### src/rtl/buffer.sv
// First-word-fall-through FIFO between the sample-capture front end and
// downstream processing; head word is always presented on data_out.
module buffer #(
  parameter int unsigned WIDTH = 9,
  parameter int unsigned DEPTH = 16
) (
  input  logic             clk,
  input  logic             rst,
  input  logic [WIDTH-1:0] data_in,
  input  logic             data_in_valid,
  output logic             data_in_ack,
  output logic [WIDTH-1:0] data_out,
  output logic             data_out_valid,
  input  logic             data_out_read
);

  localparam int unsigned AW = $clog2(DEPTH);
  localparam logic [AW:0] CNT_FULL = (AW+1)'(DEPTH);

  logic [WIDTH-1:0] mem_q [DEPTH];
  logic [AW-1:0]    wptr_q, wptr_d;
  logic [AW-1:0]    rptr_q, rptr_d;
  logic [AW:0]      cnt_q, cnt_d;
  logic             ack_q, ack_d;
  logic             do_wr, do_rd;

  // A full FIFO refuses the write even when a pop happens on the same edge.
  assign do_wr = data_in_valid && (cnt_q != CNT_FULL);
  assign do_rd = data_out_read && (cnt_q != '0);

  always_comb begin
    wptr_d = wptr_q;
    rptr_d = rptr_q;
    cnt_d  = cnt_q;
    ack_d  = do_wr;
    if (do_wr) wptr_d = wptr_q + 1'b1;
    if (do_rd) rptr_d = rptr_q + 1'b1;
    unique case ({do_wr, do_rd})
      2'b10:   cnt_d = cnt_q + 1'b1;
      2'b01:   cnt_d = cnt_q - 1'b1;
      default: cnt_d = cnt_q;
    endcase
  end

  always_ff @(posedge clk or posedge rst) begin
    if (rst) begin
      wptr_q <= '0;
      rptr_q <= '0;
      cnt_q  <= '0;
      ack_q  <= 1'b0;
    end else begin
      wptr_q <= wptr_d;
      rptr_q <= rptr_d;
      cnt_q  <= cnt_d;
      ack_q  <= ack_d;
    end
  end

  always_ff @(posedge clk) begin
    if (do_wr) mem_q[wptr_q] <= data_in;
  end

  assign data_in_ack    = ack_q;
  assign data_out_valid = (cnt_q != '0);
  assign data_out       = data_out_valid ? mem_q[rptr_q] : '0;

endmodule

### config.mk
export PLATFORM = asap7
export DESIGN_NAME = buffer
export DESIGN_NICKNAME = d
export VERILOG_FILES = /design/src/rtl/buffer.sv
export SDC_FILE = /design/constraint.sdc
export NUM_CORES = 1
export LEC_CHECK = 0
export CAP_MARGIN = 25
export CORE_MARGIN = 0.5
export CORE_UTILIZATION = 57
export CORNER = BC
export CTS_CLUSTER_SIZE = 20
export DETAILED_ROUTE_END_ITERATION = 7
export DONT_BUFFER_PORTS = 1
export PLACE_DENSITY = 0.89
export SYNTH_ARGS = -nofsm -noshare
export SYNTH_HDL_FRONTEND = slang
export SYNTH_SLANG_ARGS = --single-unit
export TNS_END_PERCENT = 30
### constraint.sdc
# times in ps, capacitances in fF
create_clock -name clk -period 280 [get_ports clk]
set_input_delay 56 -clock clk [delete_from_list [all_inputs] [get_ports clk]]
set_output_delay 56 -clock clk [all_outputs]
set_load 0.5 [all_outputs]
==> impl_results.rst, run 1 <==
.. list-table::
   :header-rows: 1

   * - Metric
     - Value
   * - Outcome
     - finished, violations left
   * - Violations in the final reports
     - negative setup slack
   * - Total congestion overflow after global routing
     - 0
   * - Maxcap violations
     - 0
   * - Drt initial violations
     - 235
   * - CTS Sinks
     - 158
   * - Sequential fraction of the synthesis area
     - 42.15%
   * - Multi-input gate area in the final layout
     - 52.97 um2
   * - Worst clock skew
     - 3.869 ps
   * - End of the worst register-to-register path
     - cnt_q[3]$_DFFE_PP0P_
   * - Pre-antenna DRT Iters
     - 4
   * - Width of the die
     - 15.03 um
   * - Inserted Clock Buffers
     - 17
   * - Last weighted congestion value of the routability-driven placer
     - 0.5619
   * - Global-route wire length before repair
     - 3152 um
   * - Worst skew pair latency
     - 63 ps
   * - Layout fillers
     - 864
   * - End point of the critical path
     - data_out[7]
   * - Critical Path Source Type
     - flop
   * - Power density cells
     - 45210 nW/um2
   * - IR Drop Worst-Case VDD
     - 10.77 mV
   * - DR DRC count
     - 0
   * - Required time at the endpoint of the critical path
     - 224 ps
   * - Library cell used as clock root buffer
     - BUFx4_ASAP7_75t_R
   * - Max Slew Vio Count
     - 0
   * - RSZ-0062 raised after global routing
     - yes
   * - Ys flop type
     - DFFHQNx1_ASAP7_75t_R
   * - Static leakage
     - 0.07310 uW
   * - Core box area
     - 192.6 um2
   * - Num rows
     - 51
   * - M3 routed wirelength
     - 1042 um
   * - Highest routed metal layer
     - M5
   * - Area of the die
     - 225.9 um2
   * - Number of buffer cells added on primary ports
     - 0
   * - Fraction of final layout cells sized beyond drive strength 1
     - 22.62%
   * - Via total after detailed routing
     - 7215
   * - Antenna Violating Nets Remaining
     - 0
   * - Post-route worst setup slack
     - -25.52 ps
   * - Starting density of the core
     - 58.27%
   * - Warnings from Yosys
     - 1
   * - Transition time of the tightest slew-check pin
     - 123.0 ps
   * - Count of boundary I/O pins
     - 24
   * - R2R Path Start
     - cnt_q[2]$_DFFE_PP0P_
   * - Post-Place Cell Area
     - 110.4 um2
   * - Category of the worst setup path capture point
     - output pin
   * - Launching instance or port of the critical path
     - rptr_q[1]$_DFFE_PP0P_
   * - Number of cells traversed by the worst register-to-register path
     - 10
   * - Die height
     - 15.03 um
   * - Total global-route track usage
     - 10.86%
   * - Final hold vios
     - 0
   * - Average detailed-routed wire length per instance
     - 1.970 um
   * - Final critical delay including setup and external delays
     - 305.5 ps
   * - Final antenna diode count
     - 0
   * - Finished layout cell area
     - 121.0 um2
   * - Synth Area per Inst
     - 0.1278 um2
   * - Largest fanout on the critical path
     - 14
   * - Routed M4 length
     - 210 um
   * - Half-perimeter wire length of the detailed placement result
     - 1136 um
   * - Sequential cell area
     - 47.30 um2
   * - Distinct cells, synth
     - 35
   * - Fraction of registers with async set or reset after synthesis
     - 8.861%
   * - Type of the setup path with the least slack
     - reg2out
   * - Worst hold-check path type
     - in2async
   * - Synth Cell Area
     - 112.2 um2
   * - Maximum level of the CTS H-tree
     - 4
   * - Synthesis-to-finish area growth
     - 7.821%
   * - Mean number of vias per cell
     - 7.251
   * - Final net count
     - 897
   * - Worst setup slack for register-to-register paths
     - 8 ps
   * - Fraction of the cycle the final worst path needs
     - 109.1%
   * - Power, Total
     - 5470 uW
   * - Clock-pin transition on the worst setup and hold timing paths
     - 13 ps
   * - Largest net degree at the start of global routing
     - 39
   * - Max Fclk
     - 3273 MHz
   * - Cells after Synth
     - 878
   * - Headroom to the max-slew limit
     - 61.56%
   * - CTS tree
     - built
   * - Routed M2 length
     - 679 um
   * - Count of state elements after synthesis
     - 158
   * - Wire length after detailed routing
     - 1960 um
   * - Data arrival time of the critical path
     - 250 ps
   * - Vias in the first global route
     - 6594
   * - Maximum root-to-sink buffer count
     - 2
   * - Pre-CTS setup slack
     - 9.727 ps
   * - Count of endpoints failing setup in the final report
     - 9
worst min-delay path by stage:
stage	slack, ps	from	end
finish	10	rst	data_in_ack$_DFF_PP0_
global route	10	rst	wptr_q[2]$_DFFE_PP0P_
CTS	10	rst	data_in_ack$_DFF_PP0_
detailed placement	35	mem_q[14][6]$_DFFE_PP_	mem_q[14][6]$_DFFE_PP_
global placement	35	mem_q[14][2]$_DFFE_PP_	mem_q[14][2]$_DFFE_PP_
floorplan	34	mem_q[14][0]$_DFFE_PP_	mem_q[14][0]$_DFFE_PP_
what timing repair did:
item / CTS / global route
hold buffers: 10 / 0
setup buffers: 4 / 0
pin swaps: 6 / 1
setup endpoints to repair: 9 / 9
gates cloned: 8 / 0
resized for setup: 16 / 1
hold endpoints to repair: 155 / 0
per-layer routing:
| layer | vias to the layer above | global-route usage [%] |
|---|---|---|
| M1 | 2880 | - |
| M2 | 3903 | 24.39 |
| M3 | 400 | 23.24 |
| M4 | 32 | 2.840 |
| M5 | 0 | 2.188 |
| M6 | 0 | 0 |
| M7 | - | 0 |
metrics by stage:
stage               setup TNS (ps)  util [%]  hold WS, ps  instances
floorplan                        0         -        34.38        891
global placement                 0     57.32        35.05        943
detailed placement               0     57.32        35.34        943
CTS                         -145.5     62.80        10.33        995
global route                -254.8     62.83        10.02        995
finish                      -204.0     62.83        10.22        995
area by class of cell:
class	count	share of cell area, %
Clock buffer	25	5.205
Clock inverter	5	0.7591
Inverter	92	3.386
Multi-Input combinational cell	553	43.78
Sequential cell	158	39.09
Tap cell	102	2.458
Tie cell	14	0.5061
Timing Repair Buffer	46	4.820
placed cells by master (no fill, tap or decap), types with 4 or more instances in the layout:
master	Yosys	final
XNOR2x2_ASAP7_75t_R	7	7
OAI21x1_ASAP7_75t_R	10	10
NOR2x2_ASAP7_75t_R	4	4
AO21x1_ASAP7_75t_R	142	141
OR3x1_ASAP7_75t_R	28	28
DFFASRHQNx1_ASAP7_75t_R	14	14
OA211x2_ASAP7_75t_R	63	63
BUFx10_ASAP7_75t_R	0	18
BUFx3_ASAP7_75t_R	7	23
AND5x1_ASAP7_75t_R	7	7
INVx1_ASAP7_75t_R	91	90
AND2x2_ASAP7_75t_R	4	4
NOR2x1_ASAP7_75t_R	125	125
BUFx2_ASAP7_75t_R	38	11
DFFHQNx1_ASAP7_75t_R	144	144
AND3x1_ASAP7_75t_R	10	10
TIEHIx1_ASAP7_75t_R	1	14
NAND2x1_ASAP7_75t_R	93	92
AO21x2_ASAP7_75t_R	5	6
AND4x1_ASAP7_75t_R	7	7
BUFx24_ASAP7_75t_R	0	7
BUFx16f_ASAP7_75t_R	0	4
BUFx6f_ASAP7_75t_R	14	4
OA21x2_ASAP7_75t_R	30	30
Yosys cell counts, types with 3 or more instances:
cell type	n	area, um2
BUFx3_ASAP7_75t_R	7	0.6124
BUFx12f_ASAP7_75t_R	5	1.312
DFFASRHQNx1_ASAP7_75t_R	14	5.307
AO21x1_ASAP7_75t_R	142	12.42
NAND2x1_ASAP7_75t_R	93	8.136
OA21x2_ASAP7_75t_R	30	3.062
AND2x2_ASAP7_75t_R	4	0.3499
NOR2x1_ASAP7_75t_R	125	10.94
BUFx6f_ASAP7_75t_R	14	2.041
OAI21x1_ASAP7_75t_R	10	1.166
OR3x1_ASAP7_75t_R	28	2.449
DFFHQNx1_ASAP7_75t_R	144	41.99
BUFx2_ASAP7_75t_R	38	2.770
AND3x1_ASAP7_75t_R	10	0.8748
NOR2x2_ASAP7_75t_R	4	0.5832
AND5x1_ASAP7_75t_R	7	0.8165
AO21x2_ASAP7_75t_R	5	0.5103
INVx1_ASAP7_75t_R	91	3.980
AND4x1_ASAP7_75t_R	7	0.7144
OA211x2_ASAP7_75t_R	63	7.348
XNOR2x2_ASAP7_75t_R	7	1.123
AND4x2_ASAP7_75t_R	3	0.3499
BUFx4f_ASAP7_75t_R	10	1.166
critical path, stage by stage, from the launching register on:
cell	delay, ps
DFFASRHQNx1_ASAP7_75t_R	54
BUFx3_ASAP7_75t_R	23
BUFx16f_ASAP7_75t_R	19
NAND2x1_ASAP7_75t_R	7
OA211x2_ASAP7_75t_R	26
OR3x1_ASAP7_75t_R	20
AND3x1_ASAP7_75t_R	12
AO21x1_ASAP7_75t_R	19
flip-flops by register name, indices dropped and copies added (netlist names):
register	count
cnt_q	5
rptr_q	4
mem_q	144
data_in_ack	1
wptr_q	4
cells by family after synthesis:
family	count (synthesis)	share of synthesized area [%]
xor+xnor	8	1.143
flops	158	42.15
other cells	1	0.03898
simple gates	289	23.27
fa+ha+maj	2	0.3638
compound gates	254	22.36
buf+inv	166	10.68
power breakdown:
group / total [uW] / switching (uW) / internal, uW
Combinational: 2390 / 1030 / 1360
Clock: 1020 / 355 / 664
Sequential: 2060 / 389 / 1670
Total: 5470 / 1780 / 3690
Note: power is estimated with default switching activity, not from simulation.
==> run 2: changes to the inputs <==
==> constraint.sdc (replaced) <==
# times in ps, capacitances in fF
create_clock -name clk -period 260 [get_ports clk]
set_input_delay 52 -clock clk [delete_from_list [all_inputs] [get_ports clk]]
set_output_delay 52 -clock clk [all_outputs]
set_load 0.5 [all_outputs]
==> run 2 against run 1 <==
The run still ends with negative setup slack unresolved. Global-route usage decreased by 0.26 points. Combinational power up 13%. Core utilization increased by 0.55 points. Clock-buffer cell count rose by 2. Clock skew is 0.88 ps higher. Register-to-register slack worse by 7 ps. Worst setup slack got worse by 12 ps. First-iteration DRC count is 17% lower. Design area up 0.87%. Sequential power increased by 8%.
==> impl_results.rst, run 2 (synthesis results as in run 1) <==
.. list-table::
   :header-rows: 1

   * - Metric
     - Value
   * - Category of the worst setup path capture point
     - output pin
   * - Total congestion overflow after global routing
     - 0
   * - Final critical delay including setup and external delays
     - 297.4 ps
   * - Cell family with the largest share of critical-path delay
     - buffers and inverters
   * - Total global-route track usage
     - 10.60%
   * - Power density cells
     - 48120 nW/um2
   * - IR Drop Worst-Case VDD
     - 13.38 mV
   * - DR DRC count
     - 0
   * - Commonest non-fill, non-tap cell in the layout
     - DFFHQNx1_ASAP7_75t_R
   * - Worst clock skew
     - 4.747 ps
   * - Required time at the endpoint of the critical path
     - 208 ps
   * - Maximum root-to-sink buffer count
     - 2
   * - Largest stage delay, worst path
     - 42 ps
   * - Data arrival time of the critical path
     - 245 ps
   * - Pre-antenna DRT Iters
     - 4
   * - Worst skew pair latency
     - 64 ps
   * - Number of buffer cells added on primary ports
     - 0
   * - Half-perimeter wire length of the detailed placement result
     - 1181 um
   * - Buf+Inv Stages, Crit Path
     - 3
   * - Maximum level of the CTS H-tree
     - 4
   * - Library cell used as clock root buffer
     - BUFx4_ASAP7_75t_R
   * - Launching instance or port of the critical path
     - rptr_q[1]$_DFFE_PP0P_
   * - Average detailed-routed wire length per instance
     - 1.965 um
   * - Drt initial violations
     - 194
   * - Ordered cell list for the critical path
     - BUFx6f -> BUFx4f -> BUFx16f -> OA211x2 -> OR3x1 -> AND3x1 -> AO21x1
   * - Final hold vios
     - 0
   * - Fraction of the cycle the final worst path needs
     - 114.4%
   * - Most frequent cells in the layout
     - 144 x DFFHQNx1_ASAP7_75t_R, 141 x AO21x1_ASAP7_75t_R, 125 x NOR2x1_ASAP7_75t_R
   * - Count of endpoints failing setup in the final report
     - 9
   * - Final net count
     - 913
   * - Antenna Violating Nets Remaining
     - 0
   * - Largest net degree at the start of global routing
     - 39
   * - Violations in the final reports
     - negative setup slack
   * - Pre-CTS setup slack
     - 4.293 ps
   * - Maxcap violations
     - 0
   * - Largest fanout on the critical path
     - 19
   * - RSZ-0062 raised after global routing
     - yes
   * - Critical Path Source Type
     - flop
   * - Die height
     - 15.03 um
   * - R2R Path Start
     - cnt_q[0]$_DFFE_PP0P_
   * - Wire length after detailed routing
     - 1991 um
   * - Global-route wire length before repair
     - 3105 um
   * - Core box area
     - 192.6 um2
   * - Final Util
     - 63.37%
   * - Starting density of the core
     - 58.27%
   * - Headroom to the max-slew limit
     - 62.96%
   * - Largest register FFs
     - 144
   * - Post-route worst setup slack
     - -37.42 ps
   * - Area of the die
     - 225.9 um2
   * - Synthesis-to-finish area growth
     - 8.757%
   * - Max Slew Vio Count
     - 0
   * - Type of the setup path with the least slack
     - reg2out
   * - Inserted Clock Buffers
     - 17
   * - Fraction of final layout cells sized beyond drive strength 1
     - 24.59%
   * - Final antenna diode count
     - 0
   * - Outcome
     - finished, violations left
   * - Largest register by flop count
     - mem_q
   * - Via total after detailed routing
     - 7322
   * - Count of boundary I/O pins
     - 24
   * - CTS Sinks
     - 158
   * - Clock-pin transition on the worst setup and hold timing paths
     - 13 ps
   * - Num rows
     - 51
   * - Static leakage
     - 0.07408 uW
   * - CTS tree
     - built
   * - Final instance count without filler cells
     - 1013
   * - Worst hold-check path type
     - in2async
   * - Mean number of vias per cell
     - 7.228
   * - Last weighted congestion value of the routability-driven placer
     - 0.5701
   * - Slowest stage cell on the critical path
     - DFFASRHQNx1_ASAP7_75t_R
   * - Top flop regs
     - mem_q (144), cnt_q (5)
   * - Vias in the first global route
     - 6641
   * - Number of instances in the placed design
     - 953
   * - Max Fclk
     - 3362 MHz
   * - Transition time of the tightest slew-check pin
     - 118.5 ps
   * - Width of the die
     - 15.03 um
==> run 2: cell types whose count changed in the layout (fill, tap and decap cells not counted), moves of 3 or more <==
cell                 before  now
BUFx24_ASAP7_75t_R        7    3
BUFx4f_ASAP7_75t_R        1    8
BUFx12f_ASAP7_75t_R       1    4
NAND2x2_ASAP7_75t_R       1    6
BUFx3_ASAP7_75t_R        23   27
BUFx6f_ASAP7_75t_R        4    7
NAND2x1_ASAP7_75t_R      92   87
==> run 2: final timing paths <==
check                      slack, ps                      to  depth (start not counted)
max                              -37             data_out[4]                          7
min                                6   wptr_q[1]$_DFFE_PP0P_                          2
max reg2reg                      0.9    cnt_q[3]$_DFFE_PP0P_                         10
min reg2reg                       35  mem_q[14][4]$_DFFE_PP_                          1
max in group asynchronous        234    cnt_q[0]$_DFFE_PP0P_                          2
min in group clk                  10    cnt_q[2]$_DFFE_PP0P_                          3
==> run 2: what timing repair did <==
item | in CTS | in global routing
pin swaps | 0 | 8
hold endpoints to repair | 158 | 0
setup endpoints to repair | 9 | 10
gates cloned | 8 | 5
setup buffers | 3 | 2
gates resized for setup | 14 | 14
hold buffers | 10 | 0
==> run 2: metrics by stage <==
| step | total power [uW] | instance area (um2) | TNS [ps] | hold WS, ps |
|---|---|---|---|---|
| 6_report | 5873 | 122.0 | -319.3 | 6.367 |
| 5_1_grt | 6038 | 122.0 | -386.4 | 5.402 |
| 4_1_cts | 5732 | 120.1 | -277.3 | 5.065 |
| 3_5_place_dp | 4637 | 111.4 | 0 | 35.38 |
| 2_1_floorplan | 4458 | 112.8 | -15.35 | 34.38 |
| 3_3_place_gp | 4599 | 111.4 | 0 | 35.03 |
==> run 2: report_power, final <==
part           switching [uW]  total [uW]  leakage [uW]  internal (uW)
logic                    1140        2700        0.0453           1550
registers                 418        2220        0.0233           1800
clock network             362         953       0.00546            591
==> run 2: cell type report <==
class                           count  area, um2
Sequential cell                   158      47.30
Inverter                           92      4.082
Fill cell                         857      70.54
Timing Repair Buffer               62      7.961
Clock inverter                      5     0.4228
Multi-Input combinational cell    553      53.26
Clock buffer                       27      5.438
Tap cell                          102      2.974
Tie cell                           14     0.6124
==> run 2: routing by layer <==
layer  wire (um)  global-route usage [%]  vias to the layer above
M1             -                       -                     2914
M2           702                   24.13                     3953
M3          1035                   22.05                      419
M4           214                   2.927                       36
M5            38                   2.460                        0
M6             0                       0                        0
M7             0                       0                        -
==> run 3: changes to the inputs <==
--- a/config.mk
+++ b/config.mk
@@ -13,6 +13,7 @@
 export DETAILED_ROUTE_END_ITERATION = 7
 export DONT_BUFFER_PORTS = 1
 export PLACE_DENSITY = 0.89
+export SETUP_SLACK_MARGIN = 15.0
 export SYNTH_ARGS = -nofsm -noshare
 export SYNTH_HDL_FRONTEND = slang
 export SYNTH_SLANG_ARGS = --single-unit
==> run 3 against run 2 <==
Fmax is 0.17% lower. Register-to-register slack hardly changed. Via count is 0.31% higher. The run still ends with negative setup slack unresolved. Critical path depth did not move. Flip-flop and latch count unchanged. First-iteration DRC count shrank 0.52%.
==> impl_results.rst, run 3 (synthesis results as in run 1) <==
.. list-table::
   :header-rows: 1

   * - Metric
     - Value
   * - Post-route worst setup slack
     - -37.92 ps
   * - Inserted Clock Buffers
     - 17
   * - Transition time of the tightest slew-check pin
     - 120.6 ps
   * - Worst clock skew
     - 4.710 ps
   * - Library cell used as clock root buffer
     - BUFx4_ASAP7_75t_R
   * - Mean number of vias per cell
     - 7.251
   * - Finished layout cell area
     - 122.0 um2
   * - Average detailed-routed wire length per instance
     - 1.965 um
   * - Width of the die
     - 15.03 um
   * - Static leakage
     - 0.07408 uW
   * - Fraction of the cycle the final worst path needs
     - 114.6%
   * - Required time at the endpoint of the critical path
     - 208 ps
   * - Power density cells
     - 48120 nW/um2
   * - Max Slew Vio Count
     - 0
   * - Switching pwr
     - 1925 uW
   * - Most frequent cells in the layout
     - 144 x DFFHQNx1_ASAP7_75t_R, 141 x AO21x1_ASAP7_75t_R, 125 x NOR2x1_ASAP7_75t_R
   * - Data arrival time of the critical path
     - 246 ps
   * - Internal Power
     - 3948 uW
   * - Final critical delay including setup and external delays
     - 297.9 ps
   * - Final antenna diode count
     - 0
   * - Post-Place Cell Area
     - 111.4 um2
   * - Outcome
     - finished, violations left
   * - Combinational share of power
     - 45.9%
   * - Commonest non-fill, non-tap cell in the layout
     - DFFHQNx1_ASAP7_75t_R
   * - Category of the worst setup path capture point
     - output pin
   * - GR Layer Usage M3
     - 22.05%
   * - Largest register FFs
     - 144
   * - Synthesis-to-finish area growth
     - 8.757%
   * - CTS Sinks
     - 158
   * - Final net count
     - 913
   * - Global-route wire length before repair
     - 3105 um
   * - End of the worst register-to-register path
     - cnt_q[3]$_DFFE_PP0P_
   * - Count of boundary I/O pins
     - 24
   * - Last weighted congestion value of the routability-driven placer
     - 0.5701
   * - Fraction of final layout cells sized beyond drive strength 1
     - 24.59%
   * - Worst skew pair latency
     - 64 ps
   * - Maximum root-to-sink buffer count
     - 2
   * - Final instance count without filler cells
     - 1013
   * - Switching Share
     - 32.78%
   * - Launching instance or port of the critical path
     - rptr_q[1]$_DFFE_PP0P_
   * - Layout fillers
     - 857
   * - IR Drop Worst-Case VDD
     - 13.39 mV
   * - Number of instances in the placed design
     - 953
   * - Critical Path Source Type
     - flop
   * - Largest fanout on the critical path
     - 19
   * - Largest register by flop count
     - mem_q
   * - Antenna Violating Nets Remaining
     - 0
   * - Half-perimeter wire length of the detailed placement result
     - 1181 um
   * - Global routing M4 resource utilization
     - 2.927%
   * - Largest net degree at the start of global routing
     - 39
   * - Total congestion overflow after global routing
     - 0
   * - GR peak layer
     - M2
   * - End point of the critical path
     - data_out[4]
   * - Total global-route track usage
     - 10.60%
   * - Share of power burned in the clock network
     - 16.2%
   * - Final hold vios
     - 0
   * - Pre-CTS setup slack
     - 4.293 ps
   * - Starting density of the core
     - 58.27%
   * - RSZ-0062 raised after global routing
     - yes
   * - M2 demand-to-capacity share in global routing
     - 24.13%
   * - Type of the setup path with the least slack
     - reg2out
   * - Sequential cell area
     - 47.30 um2
   * - Top flop regs
     - mem_q (144), cnt_q (5)
   * - Setup tns final
     - -320.3 ps
   * - CTS tree
     - built
   * - Area of the die
     - 225.9 um2
   * - Pre-antenna DRT Iters
     - 4
   * - Number of cells traversed by the worst register-to-register path
     - 10
   * - Wire length after detailed routing
     - 1991 um
   * - Die height
     - 15.03 um
   * - Power, Total
     - 5873 uW
   * - R2R Path Start
     - cnt_q[0]$_DFFE_PP0P_
   * - Via total after detailed routing
     - 7345
   * - Max Fclk
     - 3357 MHz
   * - Maximum level of the CTS H-tree
     - 4
   * - Part of the total power dissipated in sequential elements
     - 37.8%
   * - Worst hold-check path type
     - in2async
   * - Multi-input gate area in the final layout
     - 53.26 um2
   * - Num rows
     - 51
   * - Maxcap violations
     - 0
   * - Headroom to the max-slew limit
     - 62.32%
   * - Count of endpoints failing setup in the final report
     - 9
   * - Drt initial violations
     - 193
   * - Vias in the first global route
     - 6641
   * - Worst setup slack for register-to-register paths
     - 0.9 ps
   * - Violations in the final reports
     - negative setup slack
   * - Core box area
     - 192.6 um2
   * - DR DRC count
     - 0
   * - Clock-pin transition on the worst setup and hold timing paths
     - 13 ps
   * - Number of buffer cells added on primary ports
     - 0
[run 3: cell type report]
cell class / instances / share of cell area [%]
inverters: 92 / 3.345
repair buffers: 62 / 6.523
multi-input cells: 553 / 43.64
clock inverters: 5 / 0.3464
well taps: 102 / 2.437
clock buffers: 27 / 4.456
flip-flops and latches: 158 / 38.75
tie cells: 14 / 0.5017
[run 3: how the worst min path moves through the flow]
stage,endpoint,slack (ps),cells past startpoint
4_1_cts,cnt_q[4]$_DFFE_PP0P_,5,2
5_1_grt,data_in_ack$_DFF_PP0_,5,2
2_1_floorplan,mem_q[14][0]$_DFFE_PP_,34,1
3_5_place_dp,mem_q[14][4]$_DFFE_PP_,35,1
6_report,wptr_q[1]$_DFFE_PP0P_,6,2
3_3_place_gp,mem_q[14][0]$_DFFE_PP_,35,1
[run 3: power groups by stage]
stage	Combinational [uW]	Sequential [uW]	Clock [uW]
final	2700	2220	954
after global routing	2800	2250	984
after CTS	2560	2220	957
after detailed placement	2390	2240	0
after global placement	2360	2230	0
after floorplan	2270	2180	0
[run 3: metrics by stage]
step,hold slack [ps],utilization [%]
2_1_floorplan,34.38,-
3_3_place_gp,35.03,57.83
3_5_place_dp,35.38,57.83
4_1_cts,5.065,62.34
5_1_grt,5.402,63.37
6_report,6.379,63.37
[run 3: worst max-delay path, stage by stage, from the launching register on]
cell and delay (ps):
DFFASRHQNx1_ASAP7_75t_R 42, BUFx6f_ASAP7_75t_R 20, BUFx4f_ASAP7_75t_R 17, BUFx16f_ASAP7_75t_R 18
OA211x2_ASAP7_75t_R 24, OR3x1_ASAP7_75t_R 22, AND3x1_ASAP7_75t_R 14, AO21x1_ASAP7_75t_R 18
[run 3: metal layers]
| metal | routed length [um] | share of wire [%] | vias up |
|---|---|---|---|
| M1 | - | - | 2914 |
| M7 | 0 | 0 | - |
| M4 | 205 | 10 | 38 |
| M6 | 0 | 0 | 0 |
| M5 | 38 | 1.9 | 0 |
| M3 | 1040 | 52 | 415 |
| M2 | 706 | 35 | 3978 |
[run 3: repair_timing]
action / 4_1_cts / 5_1_grt
resized for setup: 14 / 14
hold endpoints to repair: 158 / 0
gates cloned: 8 / 5
hold buffers: 10 / 0
pin swaps: 0 / 8
endpoints found under the setup margin: 10 / 10
setup buffers: 3 / 2
